<file path="src/rtl/pipeline_hazard_controller_pkg.sv">
// rtl/pipeline_hazard_controller_pkg.sv - shared enums for the hazard controller
package HighLevelControl;

  typedef enum logic [1:0] {
    RegFile   = 2'b00,
    WriteBack = 2'b01,
    Memory    = 2'b10
  } forwardSrc;

  typedef enum logic [1:0] {
    IDLE  = 2'b00,
    WAIT  = 2'b01,
    ERROR = 2'b10
  } memState;

endpackage

</file>
<file path="src/rtl/pipeline_hazard_controller_forwarding_unit.sv">
// rtl/pipeline_hazard_controller_forwarding_unit.sv - operand forward select for one source register
module forwarding_unit
  import HighLevelControl::*;
#(
  parameter int REG_ADDR_BITS = 5
) (
  input  logic [REG_ADDR_BITS-1:0] rs,
  input  logic [REG_ADDR_BITS-1:0] rd_m,
  input  logic                     reg_write_m,
  input  logic [REG_ADDR_BITS-1:0] rd_w,
  input  logic                     reg_write_w,
  output forwardSrc                fwd
);

  // Memory stage holds the younger result, so it wins over writeback; x0 never forwards.
  always_comb begin
    fwd = RegFile;
    if (reg_write_m && (rd_m != '0) && (rd_m == rs))
      fwd = Memory;
    else if (reg_write_w && (rd_w != '0) && (rd_w == rs))
      fwd = WriteBack;
  end

endmodule

</file>
<file path="src/rtl/pipeline_hazard_controller.sv">
// rtl/pipeline_hazard_controller.sv - stall/flush/forward sequencing and data-memory handshake FSM
module pipeline_hazard_controller
  import HighLevelControl::*;
#(
  parameter int REG_ADDR_BITS = 5,
  parameter int MEM_TIMEOUT   = 64,
  parameter int CNT_BITS      = 16
) (
  input  logic                     clk,
  input  logic                     reset,
  input  logic [REG_ADDR_BITS-1:0] Rs1D,
  input  logic [REG_ADDR_BITS-1:0] Rs2D,
  input  logic [REG_ADDR_BITS-1:0] Rs1E,
  input  logic [REG_ADDR_BITS-1:0] Rs2E,
  input  logic [REG_ADDR_BITS-1:0] RdE,
  input  logic                     RegWriteE,
  input  logic                     MemEnE,
  input  logic                     MemWriteE,
  input  logic [REG_ADDR_BITS-1:0] RdM,
  input  logic                     RegWriteM,
  input  logic                     MemEnM,
  input  logic [REG_ADDR_BITS-1:0] RdW,
  input  logic                     RegWriteW,
  input  logic                     PCRedirectE,
  input  logic                     MemReady,
  output logic [1:0]               ForwardAE,
  output logic [1:0]               ForwardBE,
  output logic                     StallF,
  output logic                     StallD,
  output logic                     StallE,
  output logic                     StallM,
  output logic                     FlushD,
  output logic                     FlushE,
  output logic                     FlushW,
  output logic                     MemReqM,
  output logic                     MemError,
  output logic [CNT_BITS-1:0]      StallCount
);

  localparam int TW = $clog2(MEM_TIMEOUT) + 1;

  forwardSrc       fwd_a, fwd_b;
  memState         state, state_n;
  logic [TW-1:0]   timer, timer_n;
  logic            mem_req, mem_stall, load_use, any_stall;

  forwarding_unit #(.REG_ADDR_BITS(REG_ADDR_BITS)) u_fwd_a (
    .rs(Rs1E), .rd_m(RdM), .reg_write_m(RegWriteM),
    .rd_w(RdW), .reg_write_w(RegWriteW), .fwd(fwd_a)
  );

  forwarding_unit #(.REG_ADDR_BITS(REG_ADDR_BITS)) u_fwd_b (
    .rs(Rs2E), .rd_m(RdM), .reg_write_m(RegWriteM),
    .rd_w(RdW), .reg_write_w(RegWriteW), .fwd(fwd_b)
  );

  always_ff @(posedge clk) begin
    if (reset) begin
      state <= IDLE;
      timer <= '0;
    end else begin
      state <= state_n;
      timer <= timer_n;
    end
  end

  // Timer counts stalled cycles of the request, including the IDLE cycle that first misses.
  always_comb begin
    state_n   = state;
    timer_n   = timer;
    mem_req   = 1'b0;
    mem_stall = 1'b0;
    unique case (state)
      IDLE: begin
        mem_req = MemEnM;
        timer_n = '0;
        if (MemEnM && !MemReady) begin
          state_n   = WAIT;
          timer_n   = TW'(1);
          mem_stall = 1'b1;
        end
      end
      WAIT: begin
        mem_req   = 1'b1;
        mem_stall = !MemReady;
        if (MemReady) begin
          state_n = IDLE;
          timer_n = '0;
        end else if (timer == TW'(MEM_TIMEOUT - 1)) begin
          state_n = ERROR;
        end else begin
          timer_n = timer + TW'(1);
        end
      end
      ERROR: begin
        mem_stall = 1'b1;
      end
      default: begin
        state_n = IDLE;
        timer_n = '0;
      end
    endcase
  end

  assign load_use = MemEnE && !MemWriteE && (RdE != '0) && ((RdE == Rs1D) || (RdE == Rs2D));

  // Memory freeze overrides everything; held instructions re-evaluate their hazards on release.
  always_comb begin
    ForwardAE = fwd_a;
    ForwardBE = fwd_b;
    StallF    = mem_stall || (load_use && !PCRedirectE);
    StallD    = mem_stall || (load_use && !PCRedirectE);
    StallE    = mem_stall;
    StallM    = mem_stall;
    FlushD    = PCRedirectE && !mem_stall;
    FlushE    = (PCRedirectE || load_use) && !mem_stall;
    FlushW    = mem_stall;
    MemReqM   = mem_req;
    if (reset) begin
      ForwardAE = RegFile;
      ForwardBE = RegFile;
      StallF    = 1'b0;
      StallD    = 1'b0;
      StallE    = 1'b0;
      StallM    = 1'b0;
      FlushD    = 1'b1;
      FlushE    = 1'b1;
      FlushW    = 1'b1;
      MemReqM   = 1'b0;
    end
  end

  assign MemError  = (state == ERROR);
  assign any_stall = StallF || StallD || StallE || StallM;

  always_ff @(posedge clk) begin
    if (reset)
      StallCount <= '0;
    else if (any_stall && (StallCount != '1))
      StallCount <= StallCount + CNT_BITS'(1);
  end

endmodule

</file>
<file path="config.mk">
export PLATFORM = ihp-sg13g2
export DESIGN_NAME = pipeline_hazard_controller
export DESIGN_NICKNAME = d
export VERILOG_FILES = /design/src/rtl/pipeline_hazard_controller_pkg.sv /design/src/rtl/pipeline_hazard_controller_forwarding_unit.sv /design/src/rtl/pipeline_hazard_controller.sv
export SDC_FILE = /design/constraint.sdc
export NUM_CORES = 1
export LEC_CHECK = 0
export ABC_CLOCK_PERIOD_IN_PS = 1350
export CAP_MARGIN = 5
export CORE_UTILIZATION = 62
export DETAILED_ROUTE_END_ITERATION = 8
export DONT_BUFFER_PORTS = 1
export PLACE_DENSITY = 0.78
export SYNTH_ARGS = -nofsm -noshare
export SYNTH_HDL_FRONTEND = slang
export SYNTH_SLANG_ARGS = --single-unit
</file>
<file path="constraint.sdc">
create_clock -name clk -period 1.35 [get_ports clk]
set_input_delay 0.2025 -clock clk [delete_from_list [all_inputs] [get_ports clk]]
set_output_delay 0.2025 -clock clk [all_outputs]
set_load 0.02 [all_outputs]
</file>
==> results.ini, run 1 <==
[status]
status = complete, no violations

[power]
p_int_mw = 1.20
pwr-share-clk_pct = 21.3
pwr-share-comb_pct = 8.8
swShare_pct = 16.2
leakagePower_nw = 105
power_mw = 1.44
seq_power_share_pct = 69.9
peakVddDrop_mv = 2.87
power.density_nw_per_um2 = 376
power_switching_mw = 0.233

[final_layout]
fin_nets = 331
n_antenna_cell = 0
final_area_um2 = 3830
fin_cells = 287
fillCellCount = 267
final_cell_mix = buf_1 (31), tiehi (25), dfrbpq_1 (24), xor2_1 (24), nand3_1 (23)
drive_gt1_share_pct = 7.32
final_common_cell = buf_1
synthToLayoutAreaGrowth_pct = 13.3

[placement]
globalplace.congestion = 0.615
postPlaceCellArea_um2 = 3660
hpwl_um = 5080
dp.cells = 269
portBuffers = 0

[synthesis]
syn_area_um2 = 3380
seq_area_frac_synth_pct = 36.3
yosysWarnings = 1
synthCells = 230
synth_cell_type_count = 33
ys_ff_latch = 25
syn_avg_cell_area_um2 = 14.7

[routing]
via_count = 1617
firstDrtPassIters = 4
first_iter_violations = 71
drc = 0
ant_nets = 0
routed_wl_um = 6420
post_drt_via_cell_ratio = 5.63
routedWlPerCell_um = 22.4

[critical_path]
crit_required_ns = 1.15
cp_top_family = simple AND/OR/NAND/NOR gates
r2r_setup_slack_ns = 0.09
slowest_stage = dfrbpq_2
cpPeakStageDelay_ns = 0.20
cp_data_arrival_time_ns = 1.06
crit_path_end_kind = primary output
crit_path_cell_trace = or2_2, a21oi_2, or2_1, o21ai_1, and2_1, buf_8
crit_fanout = 5
path_buf_inv = 1
critical_path_class = reg2out
worstSetupStartpointType = register

[cts]
numCtsBuffers = 5
cts_num_sinks = 25
clk_pin_slew_ns = 0.05
htreeDepth = 2
root_buffer = buf_4
cts_buffer_depth = 2
tritoncts = done
clock_latency_ns = 0.20

[global_route]
overflow = 0
grtUsageTotal_pct = 7.34
grt_max_degree = 33
antenna_found_initial = 0
grt_pass1_vias = 1592
grt_pass1_wl_um = 9910

[sta]
skew_ns = 0.00637
hold_violations = 0
drv_fanout = 0
final.min_clock_period_ns = 1.26
max_freq_ghz = 0.793
worst_slew_pin_slew_ns = 0.322
maxSlewViolCount = 0
setup_viol = 0
finalCritPeriodShare_pct = 93.4
rsz0062_at_grt = true
slew_headroom_pct = 87.2

[job]
drv_cap = 0

[floorplan]
dieArea_um2 = 11800
tap_cells = 0
die_w_um = 109
core_area_um2 = 5270
initial_utilization_pct = 64.0
rows = 19
die_h_um = 109
io_pins = 74

[worst_hold_path]
hold_path.class = in2reg

[cells by family after synthesis]
family	count (synthesis)	share of synthesized area, %
buffers and inverters	25	5.53
AND/OR/NAND/NOR	105	29.7
other	1	0.215
flip-flops	25	36.3
multiplexers	8	4.30
AO/OA/AOI/OAI	36	11.1
XOR/XNOR	30	12.9
[cells in the mapped netlist, drive strengths merged]
cell	n	share of area, %
a21o	6	2.3
a21oi	18	5.2
a221oi	2	0.86
a22oi	2	0.64
and2	6	1.6
and3	1	0.38
and4	6	2.6
buf	10	2.8
dfrbpq	25	36
inv	15	2.7
mux2	8	4.3
nand2	8	1.7
nand2b	2	0.70
nand3	23	6.2
nand4	6	1.9
nor2	22	5.1
nor2b	7	1.9
nor3	11	3.2
nor4	6	1.9
o21ai	8	2.1
or2	3	0.86
or4	4	1.7
tiehi	1	0.21
xnor2	6	2.6
xor2	24	10
[sequential cells by signal, summed over array words and instances, names as in the netlist]
signal	count
StallCount	16
state	2
timer	7
[routing by layer]
| metal | GRT usage (%) | routed length (µm) |
|---|---|---|
| Metal5 | 0 | 0 |
| Metal4 | 0 | 100 |
| Metal2 | 18.5 | 3400 |
| Metal3 | 11.8 | 2920 |
[layout make-up]
class	instances	area (µm²)	area share [%]
Tie cell	25	181	4.74
Timing Repair Buffer	35	276	7.21
Inverter	15	92.5	2.42
Multi-Input combinational cell	179	1960	51.3
Sequential cell	25	1230	32.1
Clock buffer	5	72.6	1.90
Clock inverter	3	16.3	0.427
[power by group through the flow]
stage               registers [mW]  logic, mW  clock network, mW
finish                        1.01      0.127              0.306
global route                  1.00      0.142              0.338
CTS                           1.01      0.121              0.312
detailed placement            1.02      0.120                  0
global placement              1.02      0.118                  0
floorplan                     1.02      0.109                  0
[metrics by stage]
step / TNS [ns] / setup WS, ns / hold slack [ns] / utilization (%)
floorplan: 0 / 0.0114 / 0.267 / -
global placement: 0 / 0.108 / 0.267 / 69.3
detailed placement: 0 / 0.0757 / 0.270 / 69.3
CTS: 0 / 0.0142 / 0.0576 / 71.2
global route: -0.0317 / -0.0159 / 0.0416 / 72.5
finish: 0 / 0.0884 / 0.0524 / 72.5
[worst paths after layout]
kind / from / end / depth (start not counted)
max: state[0] / StallF / 6
min: reset / StallCount[0] / 1
max reg2reg: StallCount[3] / StallCount[2] / 6
min reg2reg: state[0] / state[0] / 1
[repair_timing]
item,CTS,global route
setup buffers,2,10
hold buffers,0,0
gates resized for setup,1,2
pin swaps,0,7
endpoints found under the setup margin,2,9
Note: power is estimated with default switching activity, not from simulation.
==> inputs of run 2 (changes only) <==
--- a/config.mk
+++ b/config.mk
@@ -8,9 +8,11 @@
 export ABC_CLOCK_PERIOD_IN_PS = 1350
 export CAP_MARGIN = 5
 export CORE_UTILIZATION = 62
+export CTS_CLUSTER_SIZE = 7
 export DETAILED_ROUTE_END_ITERATION = 8
 export DONT_BUFFER_PORTS = 1
 export PLACE_DENSITY = 0.78
 export SYNTH_ARGS = -nofsm -noshare
 export SYNTH_HDL_FRONTEND = slang
+export SYNTH_HIERARCHICAL = 1
 export SYNTH_SLANG_ARGS = --single-unit
==> results.ini, run 2 <==
[status]
status = complete, no violations

[sta]
rsz0062_at_grt = true
setup_viol = 0
fin_worst_hold_slack_ns = 0.0676
maxSlewViolCount = 0
setup_tns_ns = 0
skew_ns = 0.00188
drv_fanout = 0
final.min_clock_period_ns = 1.27
max_freq_ghz = 0.788
hold_violations = 0
worst_slew_pin_slew_ns = 0.231
slew_headroom_pct = 90.8
setup_slack_ns = 0.0818
finalCritPeriodShare_pct = 93.9

[final_layout]
fin_nets = 346
finish.utilization_pct = 73.8
synthToLayoutAreaGrowth_pct = 13.7
final_cell_mix = buf_1 (32), dfrbpq_1 (25), tiehi (25)
largest_reg_flops = 16
final_area_um2 = 3940
largest_register = StallCount
n_antenna_cell = 0
fin_cells = 302
final_common_cell = buf_1
largestRegisters = StallCount: 16 flops, timer: 7 flops, state: 2 flops
drive_gt1_share_pct = 8.61

[worst_hold_path]
hold_path.class = in2reg
hp-start = reset
hold_end = StallCount[15]
holdPathStages = 1

[critical_path]
crit_fanout = 4
crit_path_end_kind = register
worstSetupStartpointType = register
reg2reg_depth = 7
r2r_setup_slack_ns = 0.08
r2r-end = StallCount[1]
rr_startpoint = StallCount[9]
crit_required_ns = 1.41
cp_data_arrival_time_ns = 1.33
critical_path_class = reg2reg

[synthesis]
netlist_top_cells_count = dfrbpq_1 (25), a21oi_1 (23), xor2_1 (22)
syn_area_um2 = 3470
synth_top_area_share_pct = 35.3
synth_area_leaders = dfrbpq_1 (35%), xor2_1 (9.2%), a21oi_1 (6.0%), nor3_1 (4.5%), a21o_1 (4.4%)
syn_avg_cell_area_um2 = 14.3
yosysWarnings = 5
yosysTopAreaCell = dfrbpq_1
synth.most_common_cell = dfrbpq_1
yosys_most_used_dff = dfrbpq_1
seq_area_frac_synth_pct = 35.3
synth_cell_type_count = 32
ys_ff_latch = 25
synthCells = 243

[routing]
via_count = 1775
ant_nets = 0
routed_wl_um = 6850
wl_metal4_um = 180
firstDrtPassIters = 4
routedWlPerCell_um = 22.7
metal2_length_um = 3860
highest_layer = Metal5
first_iter_violations = 121
route.metal3.wl_um = 2800
drc = 0
post_drt_via_cell_ratio = 5.88

[global_route]
grt_max_degree = 36
grtUsageTotal_pct = 7.74
grt_pass1_wl_um = 10800
grt_pass1_vias = 1786
antenna_found_initial = 0
overflow = 0

[cts]
clock_latency_ns = 0.19
htreeDepth = 2
cts_hold_buf = 0
tritoncts = done
clk_pin_slew_ns = 0.05
cts_buffer_depth = 2
numCtsBuffers = 5
root_buffer = buf_4
cts_num_sinks = 25

[power]
power.density_nw_per_um2 = 364
leakagePower_nw = 101
power_mw = 1.44
peakVddDrop_mv = 4.21

[placement]
postPlaceCellArea_um2 = 3790
dp_slack_ns = 0.0435
portBuffers = 0
dp.cells = 287
globalplace.congestion = 0.599
hpwl_um = 5630

[floorplan]
io_pins = 74
initial_utilization_pct = 64.9
tap_cells = 0
die_w_um = 110
dieArea_um2 = 12000
rows = 19
die_h_um = 110
core_area_um2 = 5340

[job]
drv_cap = 0

==> run 2: changes by cell type after synthesis, sizes merged, moves of 6 or more <==
| cell | previous run | this run |
|---|---|---|
| a21oi | 18 | 25 |
| a21o | 6 | 12 |
| nand2b | 2 | 8 |
| nor3 | 11 | 22 |
| nor2 | 22 | 13 |
| nand3 | 23 | 15 |
==> run 2: kinds of logic after synthesis <==
family	share of synthesized area (%)
flip-flops	35.3
XOR/XNOR	11.3
AO/OA/AOI/OAI	15.2
AND/OR/NAND/NOR	30.7
other	0.209
buffers and inverters	5.18
multiplexers	2.09
==> run 2: layout make-up <==
class,count,area [µm²]
Multi-Input combinational cell,189,2060
Fill cell,267,1400
Sequential cell,25,1220
Timing Repair Buffer,36,269
Tie cell,25,181
Inverter,19,112
Clock buffer,5,72.6
Clock inverter,3,16.3
==> run 2: worst max-delay path by stage <==
stage                         startpoint  slack, ns  cells after the start             end
after global routing      StallCount[11]      -0.01                      7   StallCount[1]
after CTS                       state[1]      0.003                      6          StallD
after floorplan            StallCount[2]       0.01                      6  StallCount[11]
after global placement            RdE[2]       0.06                      8   StallCount[1]
after detailed placement          RdE[2]       0.04                      8   StallCount[1]
final                      StallCount[9]       0.08                      7   StallCount[1]
==> run 2: timing repair <==
action | in CTS | in global routing
resized for setup | 1 | 2
pin swaps | 0 | 8
endpoints found under the setup margin | 2 | 15
setup buffers | 1 | 6
endpoints found under the hold margin | 0 | 0
gates cloned | 0 | 0
==> run 2: power breakdown <==
part	switching, mW	total [mW]	internal, mW
clock	0.156	0.299	0.144
combinational	0.0720	0.131	0.0588
sequential	0.00221	1.01	1.00
total	0.230	1.44	1.21
==> run 2: worst max-delay path, cell delays in order (launching register included) <==
cell      delay, ns
dfrbpq_1       0.19
and4_1         0.18
nand4_1        0.17
nor4_2         0.20
buf_2          0.15
nor3_1         0.05
a21o_1         0.12
a21oi_1        0.08
==> run 2: per-layer routing <==
layer,vias up,track usage [%]
Metal5,-,0
Metal4,2,0
Metal3,31,11.4
Metal2,773,20.9
Metal1,969,-
